[config.mk]
export PLATFORM = asap7
export DESIGN_NAME = rasresp_flat
export DESIGN_NICKNAME = d
export VERILOG_FILES = /design/src/rtl/rasresp_if.sv /design/src/rtl/rasresp.sv /design/src/flat_wrapper.sv
export SDC_FILE = /design/constraint.sdc
export NUM_CORES = 2
export LEC_CHECK = 0
export ABC_AREA = 1
export BUFFER_PORTS_ARGS = -buffer_cell BUFx2_ASAP7_75t_R
export CORE_MARGIN = 1.2
export CORE_UTILIZATION = 40
export CORNER = BC
export CTS_BUF_LIST = BUFx8_ASAP7_75t_R
export CTS_CLUSTER_DIAMETER = 50
export CTS_CLUSTER_SIZE = 24
export DETAILED_ROUTE_END_ITERATION = 6
export RECOVER_POWER = 25
export SLEW_MARGIN = 10
export SYNTH_ARGS = -nofsm -noshare
export SYNTH_HDL_FRONTEND = slang
export SYNTH_SLANG_ARGS = --single-unit
[constraint.sdc]
# times in ps, capacitances in fF
create_clock -name sys_clk -period 421 [get_ports sys_clk]
set_input_delay 84.2 -clock sys_clk [delete_from_list [all_inputs] [get_ports sys_clk]]
set_output_delay 84.2 -clock sys_clk [all_outputs]
set_load 0.5 [all_outputs]
[src/rtl/rasresp_if.sv]
// rasresp_if: strobe/address/data bundle between a RAS/CAS bank generator and
// the rasresp DRAM-side responder.
//   master modport: the generator side; drives rasl, casl, wel, ma, din and
//                   observes the responder's data and status outputs.
//   slave modport : the responder side (rasresp).
// Signals:
//   rasl, casl, wel : active-low RAS/bank select, CAS and write enable
//   ma              : multiplexed row/column address, max(ROW_W, COL_W) bits
//   din / dout      : write data / read data
//   doe             : read data valid / output enable
//   row_open        : a row is active; open_row holds its address
//   trcd_err        : sticky tRCD violation flag
//   trp_err         : sticky tRP violation flag
//   refresh_cnt     : CBR refresh count, wraps at 255
`timescale 1ns/1ps
interface rasresp_if #(
    parameter int unsigned ROW_W  = 4,
    parameter int unsigned COL_W  = 4,
    parameter int unsigned DATA_W = 16
);
    localparam int unsigned MA_W = (ROW_W > COL_W) ? ROW_W : COL_W;

    logic              rasl;
    logic              casl;
    logic              wel;
    logic [MA_W-1:0]   ma;
    logic [DATA_W-1:0] din;
    logic [DATA_W-1:0] dout;
    logic              doe;
    logic              row_open;
    logic [ROW_W-1:0]  open_row;
    logic              trcd_err;
    logic              trp_err;
    logic [7:0]        refresh_cnt;

    modport master (
        output rasl, casl, wel, ma, din,
        input  dout, doe, row_open, open_row, trcd_err, trp_err, refresh_cnt
    );

    modport slave (
        input  rasl, casl, wel, ma, din,
        output dout, doe, row_open, open_row, trcd_err, trp_err, refresh_cnt
    );
endinterface

[src/rtl/rasresp.sv]
// rasresp: synchronous single-bank DRAM responder. Decodes active-low RAS/CAS/WE
// strobes, latches row at RAS fall and column at CAS fall, performs reads with a
// CL-cycle pipeline and same-edge writes, counts CAS-before-RAS refreshes and
// raises sticky tRCD/tRP violation flags.
// Ports:
//   sys_clk : single clock, strobes sampled on the rising edge
//   reset   : synchronous active-high reset
//   bus     : rasresp_if slave modport (strobes, address, data, status)
`timescale 1ns/1ps
module rasresp #(
    parameter int unsigned ROW_W  = 4,
    parameter int unsigned COL_W  = 4,
    parameter int unsigned DATA_W = 16,
    parameter int unsigned TRCD   = 2,
    parameter int unsigned TRP    = 3,
    parameter int unsigned CL     = 2   // legal range 1..7
) (
    input logic       sys_clk,
    input logic       reset,
    rasresp_if.slave  bus
);
    localparam int unsigned AW    = ROW_W + COL_W;
    localparam int unsigned DEPTH = 1 << AW;
    localparam int unsigned TW    = 8;
    localparam int unsigned CW    = 3;

    typedef enum logic [1:0] {StIdle, StActive, StCbr, StPre} state_e;

    state_e            state_q, state_d;
    logic              ras_prev_q, cas_prev_q;
    logic [TW-1:0]     tcnt_q, tcnt_d, tcnt_inc;
    logic              rd_busy_q, rd_busy_d;
    logic [CW-1:0]     rd_cnt_q, rd_cnt_d;
    logic [AW-1:0]     rd_addr_q, rd_addr_d;
    logic [DATA_W-1:0] dout_q, dout_d;
    logic              doe_q, doe_d;
    logic              row_open_q, row_open_d;
    logic [ROW_W-1:0]  open_row_q, open_row_d;
    logic              trcd_err_q, trcd_err_d;
    logic              trp_err_q, trp_err_d;
    logic [7:0]        refresh_q, refresh_d;
    logic              mem_we;
    logic [AW-1:0]     acc_addr;
    logic              ras_fall, ras_rise, cas_fall;

    logic [DATA_W-1:0] mem [DEPTH];

    assign ras_fall = ras_prev_q & ~bus.rasl;
    assign ras_rise = ~ras_prev_q & bus.rasl;
    assign cas_fall = cas_prev_q & ~bus.casl;
    assign acc_addr = {open_row_q, bus.ma[COL_W-1:0]};

    // Shared timer: cycles since RAS fall in ACTIVE/CBR, cycles since RAS rise in
    // PRE. tcnt_inc is the elapsed-cycle count as of the current edge.
    assign tcnt_inc = (tcnt_q == '1) ? tcnt_q : tcnt_q + TW'(1);

    always_comb begin
        state_d    = state_q;
        tcnt_d     = tcnt_inc;
        rd_busy_d  = rd_busy_q;
        rd_cnt_d   = rd_cnt_q;
        rd_addr_d  = rd_addr_q;
        dout_d     = dout_q;
        doe_d      = doe_q & ~bus.casl;
        row_open_d = row_open_q;
        open_row_d = open_row_q;
        trcd_err_d = trcd_err_q;
        trp_err_d  = trp_err_q;
        refresh_d  = refresh_q;
        mem_we     = 1'b0;

        // Read pipeline: dout loads CL edges after the CAS fall; doe only if CAS
        // is still low at that edge.
        if (rd_busy_q) begin
            if (rd_cnt_q == CW'(CL)) begin
                rd_busy_d = 1'b0;
                dout_d    = mem[rd_addr_q];
                doe_d     = ~bus.casl;
            end else begin
                rd_cnt_d = rd_cnt_q + CW'(1);
            end
        end

        unique case (state_q)
            StIdle, StPre: begin
                if (state_q == StPre && tcnt_inc >= TW'(TRP)) begin
                    state_d = StIdle;
                end
                if (ras_fall) begin
                    if (state_q == StPre && tcnt_inc < TW'(TRP)) begin
                        trp_err_d = 1'b1;
                    end
                    tcnt_d = '0;
                    if (bus.casl) begin
                        state_d    = StActive;
                        row_open_d = 1'b1;
                        open_row_d = bus.ma[ROW_W-1:0];
                    end else begin
                        // CAS already low: CBR refresh, no row access
                        state_d   = StCbr;
                        refresh_d = refresh_q + 8'd1;
                    end
                end
            end
            StActive, StCbr: begin
                if (ras_rise) begin
                    // Precharge wins over a same-edge CAS fall and cancels any read
                    state_d    = StPre;
                    tcnt_d     = '0;
                    row_open_d = 1'b0;
                    rd_busy_d  = 1'b0;
                    dout_d     = dout_q;
                    doe_d      = 1'b0;
                end else if (state_q == StActive && cas_fall) begin
                    if (tcnt_inc < TW'(TRCD)) begin
                        trcd_err_d = 1'b1;
                    end
                    // A new access discards any older pending read
                    rd_busy_d = 1'b0;
                    dout_d    = dout_q;
                    doe_d     = 1'b0;
                    if (!bus.wel) begin
                        mem_we = 1'b1;
                    end else begin
                        rd_busy_d = 1'b1;
                        rd_cnt_d  = CW'(1);
                        rd_addr_d = acc_addr;
                    end
                end
            end
        endcase
    end

    always_ff @(posedge sys_clk) begin
        if (reset) begin
            state_q    <= StIdle;
            ras_prev_q <= 1'b1;
            cas_prev_q <= 1'b1;
            tcnt_q     <= '0;
            rd_busy_q  <= 1'b0;
            rd_cnt_q   <= '0;
            rd_addr_q  <= '0;
            dout_q     <= '0;
            doe_q      <= 1'b0;
            row_open_q <= 1'b0;
            open_row_q <= '0;
            trcd_err_q <= 1'b0;
            trp_err_q  <= 1'b0;
            refresh_q  <= '0;
        end else begin
            state_q    <= state_d;
            ras_prev_q <= bus.rasl;
            cas_prev_q <= bus.casl;
            tcnt_q     <= tcnt_d;
            rd_busy_q  <= rd_busy_d;
            rd_cnt_q   <= rd_cnt_d;
            rd_addr_q  <= rd_addr_d;
            dout_q     <= dout_d;
            doe_q      <= doe_d;
            row_open_q <= row_open_d;
            open_row_q <= open_row_d;
            trcd_err_q <= trcd_err_d;
            trp_err_q  <= trp_err_d;
            refresh_q  <= refresh_d;
        end
    end

    // Storage is not reset; writes are blocked while reset is asserted.
    always_ff @(posedge sys_clk) begin
        if (mem_we && !reset) begin
            mem[acc_addr] <= bus.din;
        end
    end

    assign bus.dout        = dout_q;
    assign bus.doe         = doe_q;
    assign bus.row_open    = row_open_q;
    assign bus.open_row    = open_row_q;
    assign bus.trcd_err    = trcd_err_q;
    assign bus.trp_err     = trp_err_q;
    assign bus.refresh_cnt = refresh_q;
endmodule

[src/flat_wrapper.sv]
// flat-port wrapper written by rule: the top's interface ports become plain ports
module rasresp_flat 
#(
    parameter int unsigned ROW_W  = 4,
    parameter int unsigned COL_W  = 4,
    parameter int unsigned DATA_W = 16,
    parameter int unsigned TRCD   = 2,
    parameter int unsigned TRP    = 3,
    parameter int unsigned CL     = 2                      
)
  (sys_clk, reset, bus_rasl, bus_casl, bus_wel, bus_ma, bus_din, bus_dout, bus_doe, bus_row_open, bus_open_row, bus_trcd_err, bus_trp_err, bus_refresh_cnt);
  rasresp_if #(.ROW_W(ROW_W), .COL_W(COL_W), .DATA_W(DATA_W)) bus_i ();
  input logic sys_clk;
  input logic reset;
  input wire logic [$bits(bus_i.rasl)-1:0] bus_rasl;
  input wire logic [$bits(bus_i.casl)-1:0] bus_casl;
  input wire logic [$bits(bus_i.wel)-1:0] bus_wel;
  input wire logic [$bits(bus_i.ma)-1:0] bus_ma;
  input wire logic [$bits(bus_i.din)-1:0] bus_din;
  output wire logic [$bits(bus_i.dout)-1:0] bus_dout;
  output wire logic [$bits(bus_i.doe)-1:0] bus_doe;
  output wire logic [$bits(bus_i.row_open)-1:0] bus_row_open;
  output wire logic [$bits(bus_i.open_row)-1:0] bus_open_row;
  output wire logic [$bits(bus_i.trcd_err)-1:0] bus_trcd_err;
  output wire logic [$bits(bus_i.trp_err)-1:0] bus_trp_err;
  output wire logic [$bits(bus_i.refresh_cnt)-1:0] bus_refresh_cnt;
  assign bus_i.rasl = bus_rasl;
  assign bus_i.casl = bus_casl;
  assign bus_i.wel = bus_wel;
  assign bus_i.ma = bus_ma;
  assign bus_i.din = bus_din;
  assign bus_dout = bus_i.dout;
  assign bus_doe = bus_i.doe;
  assign bus_row_open = bus_i.row_open;
  assign bus_open_row = bus_i.open_row;
  assign bus_trcd_err = bus_i.trcd_err;
  assign bus_trp_err = bus_i.trp_err;
  assign bus_refresh_cnt = bus_i.refresh_cnt;
  rasresp #(.ROW_W(ROW_W), .COL_W(COL_W), .DATA_W(DATA_W), .TRCD(TRCD), .TRP(TRP), .CL(CL)) u_core (.sys_clk(sys_clk), .reset(reset), .bus(bus_i));
endmodule
==> flow_summary_export.csv <==
group,metric,value,unit
yosys,yosysMostFrequentCell,"NOR2x1",
route,finalWirelength,75200,um
timing,holdWs,23.0,ps
timing,rsz0062_at_grt,"no",
critical_path,path_class,"reg -> reg",
die,io_pins,57,
yosys,syn_avg_cell_area,0.129,um^2
die,die_w,87.6,um
finish,fin_area,0.00291,mm^2
route,dr.pass1.iters,4,
grt,grt_pass1_vias,163000,
finish,diodes,0,
timing,setup_tns,0,ps
yosys,synthesis.nets,22400,
route,detail_route.vias_per_cell,8.50,
clock_tree,cts_resized,0,
critical_path,worstSetupEndpointType,"register",
yosys,synth_top_area_frac,0.418,
grt,top_usage_layer,"M2",
placement,dpl_cell_area,0.00288,mm^2
finish,drive_gt1_frac,0.176,
timing,finalSetupViolCount,0,
timing,clock_skew,10.1,ps
power,peakVddDrop,4010,uV
die,coreArea,0.00722,mm^2
yosys,seq_area_frac_synth,0.418,
finish,area_growth,0.354,%
route,wl_per_cell,3.30,um
grt,m2_usage,0.293,
power,power.leakage,2020,nW
timing,max_slew_margin,0.234,
clock_tree,cts-root-buf,"BUFx8",
clock_tree,cts_sinks,4160,
power,power,25.0,mW
yosys,synth_area_leaders,"DFFHQNx1, NOR2x1, AO21x1, OAI21x1, AOI21x1",
critical_path,worstPathRequired,529,ps
timing,slew_viol_final,0,
grt,grt_max_degree,71,
yosys,syn_inst,22400,
worst_hold_path,min_path_type,"in -> reg",
placement,post-dp-hpwl,48900,um
outcome,status,"finished clean",
run,maxCapViolCount,0,
yosys,synth_common_cells,"NOR2x1, AO21x1, DFFHQNx1, BUFx2, OAI21x1",
die,std_cell_rows,314,
yosys,async_flop_share,0,
critical_path,start_kind,"register",
timing,tightest_slew,245,ps
clock_tree,path_clk_slew,22,ps
die,dieArea,0.00767,mm^2
finish,final_nets,21700,
placement,port_buffers,56,
timing,fin_crit,406,ps
critical_path,critPathMaxFanout,32,
grt,grt_use_total,0.113,
route,drc_errors,0,
yosys,synth_seq_cells,4160,
grt,grt_use_m3,0.225,
grt,grt_pass1_wl,107000,um
clock_tree,cts_buffers,195,
clock_tree,cts_tree,"done",
clock_tree,htreeDepth,4,
route,drt_iter0_drc,3599,
grt,grt_overflow_total,0,
clock_tree,clockBufferDepth,4,
die,initial_core_util,0.402,
yosys,netlist_area,0.00290,mm^2
placement,gp_congestion,0.583,
power,power_density,8570,mW/mm^2
route,vias,194000,
timing,finalHoldViolCount,0,
route,ant_nets,0,
die,die_y,87.6,um
yosys,synth_top_area_cell,"DFFHQNx1",
critical_path,crit_arrival,514,ps
yosys,ys.flop_type,"DFFHQNx1",
yosys,synth_cell_type_count,36,
finish,final_util,0.404,
clock_tree,clock_latency,117,ps
yosys,yosys_warnings,1,
timing,fin_crit_sh,0.965,
timing,fmax,2460,MHz
grt,m4_usage,0.0209,
[final cells by class]
type | instances | area, um^2
fill | 34100 | 4300
timing repair buffer | 1216 | 125
clock inverter | 15 | 0.991
inverter | 556 | 24.6
sequential | 4160 | 1210
tap | 1102 | 32.1
multi-input combinational | 15500 | 1480
clock buffer | 199 | 34.8
[through the flow]
stage / std cells / setup WS (ps)
2_1_floorplan: 22400 / 119
3_3_place_gp: 22500 / 2.93
3_5_place_dp: 22500 / 7.63
4_1_cts: 22800 / 7.54
5_1_grt: 22800 / 11.0
6_report: 22800 / 14.9
[worst max-delay path, stage by stage (launching register included)]
cell and delay, ps:
DFFHQNx3 68, INVx3 36, BUFx6f 34, BUFx6f 36, BUFx3 33, OA21x2 21, OAI21x1 6, AOI21x1 12
NAND2x1 13, AOI21x1 10, AOI21x1 20, NAND2x1 11, NAND2x1 11, AOI21x1 13, AOI21x1 13
[layout by cell type, fill, tap and decap left out, types with 16 or more instances in the layout]
cell type,count
AOI21x1,1210
OAI21x1,1688
BUFx5,16
INVx1,558
DFFHQNx1,4153
AND2x2,170
AO21x2,576
AND3x1,121
NOR2x2,95
AOI211x1,30
AO21x1,4580
BUFx3,643
OR2x2,305
BUFx2,198
BUFx6f,358
OA21x2,1219
NAND2x1,391
BUFx8,199
NOR2x1,5030
OAI22x1,39
[power by group]
group / switching, mW / internal, mW / leakage [nW] / total, mW
Clock: 4.64 / 2.18 / 30.9 / 6.82
Sequential: 0.105 / 15.0 / 518 / 15.1
Combinational: 1.97 / 1.10 / 1470 / 3.08
Total: 6.72 / 18.2 / 2020 / 25.0
[sequential cells by signal, summed over array words and instances, names as in the netlist, named ones only]
register and cells:
u_core.bus.dout 16, u_core.rd_addr_q 8, u_core.mem 4096, u_core.cas_prev_q 1
u_core.bus.refresh_cnt 8, u_core.bus.trcd_err 1, u_core.bus.open_row 4, u_core.bus.doe 1
u_core.tcnt_q 8, u_core.rd_busy_q 1, u_core.bus.row_open 1, u_core.rd_cnt_q 3
u_core.bus.trp_err 1, u_core.state_q 2, u_core.ras_prev_q 1
[routing by layer]
metal / vias to the layer above / wire [um]
M1: 72600 / -
M3: 9391 / 35600
M7: - / 0
M6: 0 / 31
M5: 8 / 954
M4: 514 / 6710
M2: 111000 / 31900
[path summary, 6_finish.rpt]
kind | from | depth (start not counted) | end | slack [ps]
max | register | 14 | u_core.bus.dout[14]$_SDFFE_PP0P_ | 15
min reg2reg | u_core.rd_addr_q[0]$_SDFFE_PP0P_ | 1 | register | 31
max reg2reg | register | 14 | u_core.bus.dout[14]$_SDFFE_PP0P_ | 15
min | bus_din[13] | 3 | u_core.mem[32][13]$_DFFE_PP_ | 23
[what timing repair did]
| action | in CTS | in global routing |
|---|---|---|
| endpoints found under the hold margin | 198 | 3 |
| setup buffers | 0 | 4 |
| setup endpoints to repair | 0 | 12 |
| hold buffers | 43 | 1 |
[kinds of logic (layout without fill, tap and decap cells)]
kind of cell,Yosys count,count (layout),share of synthesized area
AO/OA/AOI/OAI,9362,9362,0.322
XOR/XNOR,4,4,0.000221
buffers and inverters,2740,1986,0.0699
flip-flops,4160,4160,0.418
AND/OR/NAND/NOR,6154,6154,0.190
(Power assumes the default switching activity.)
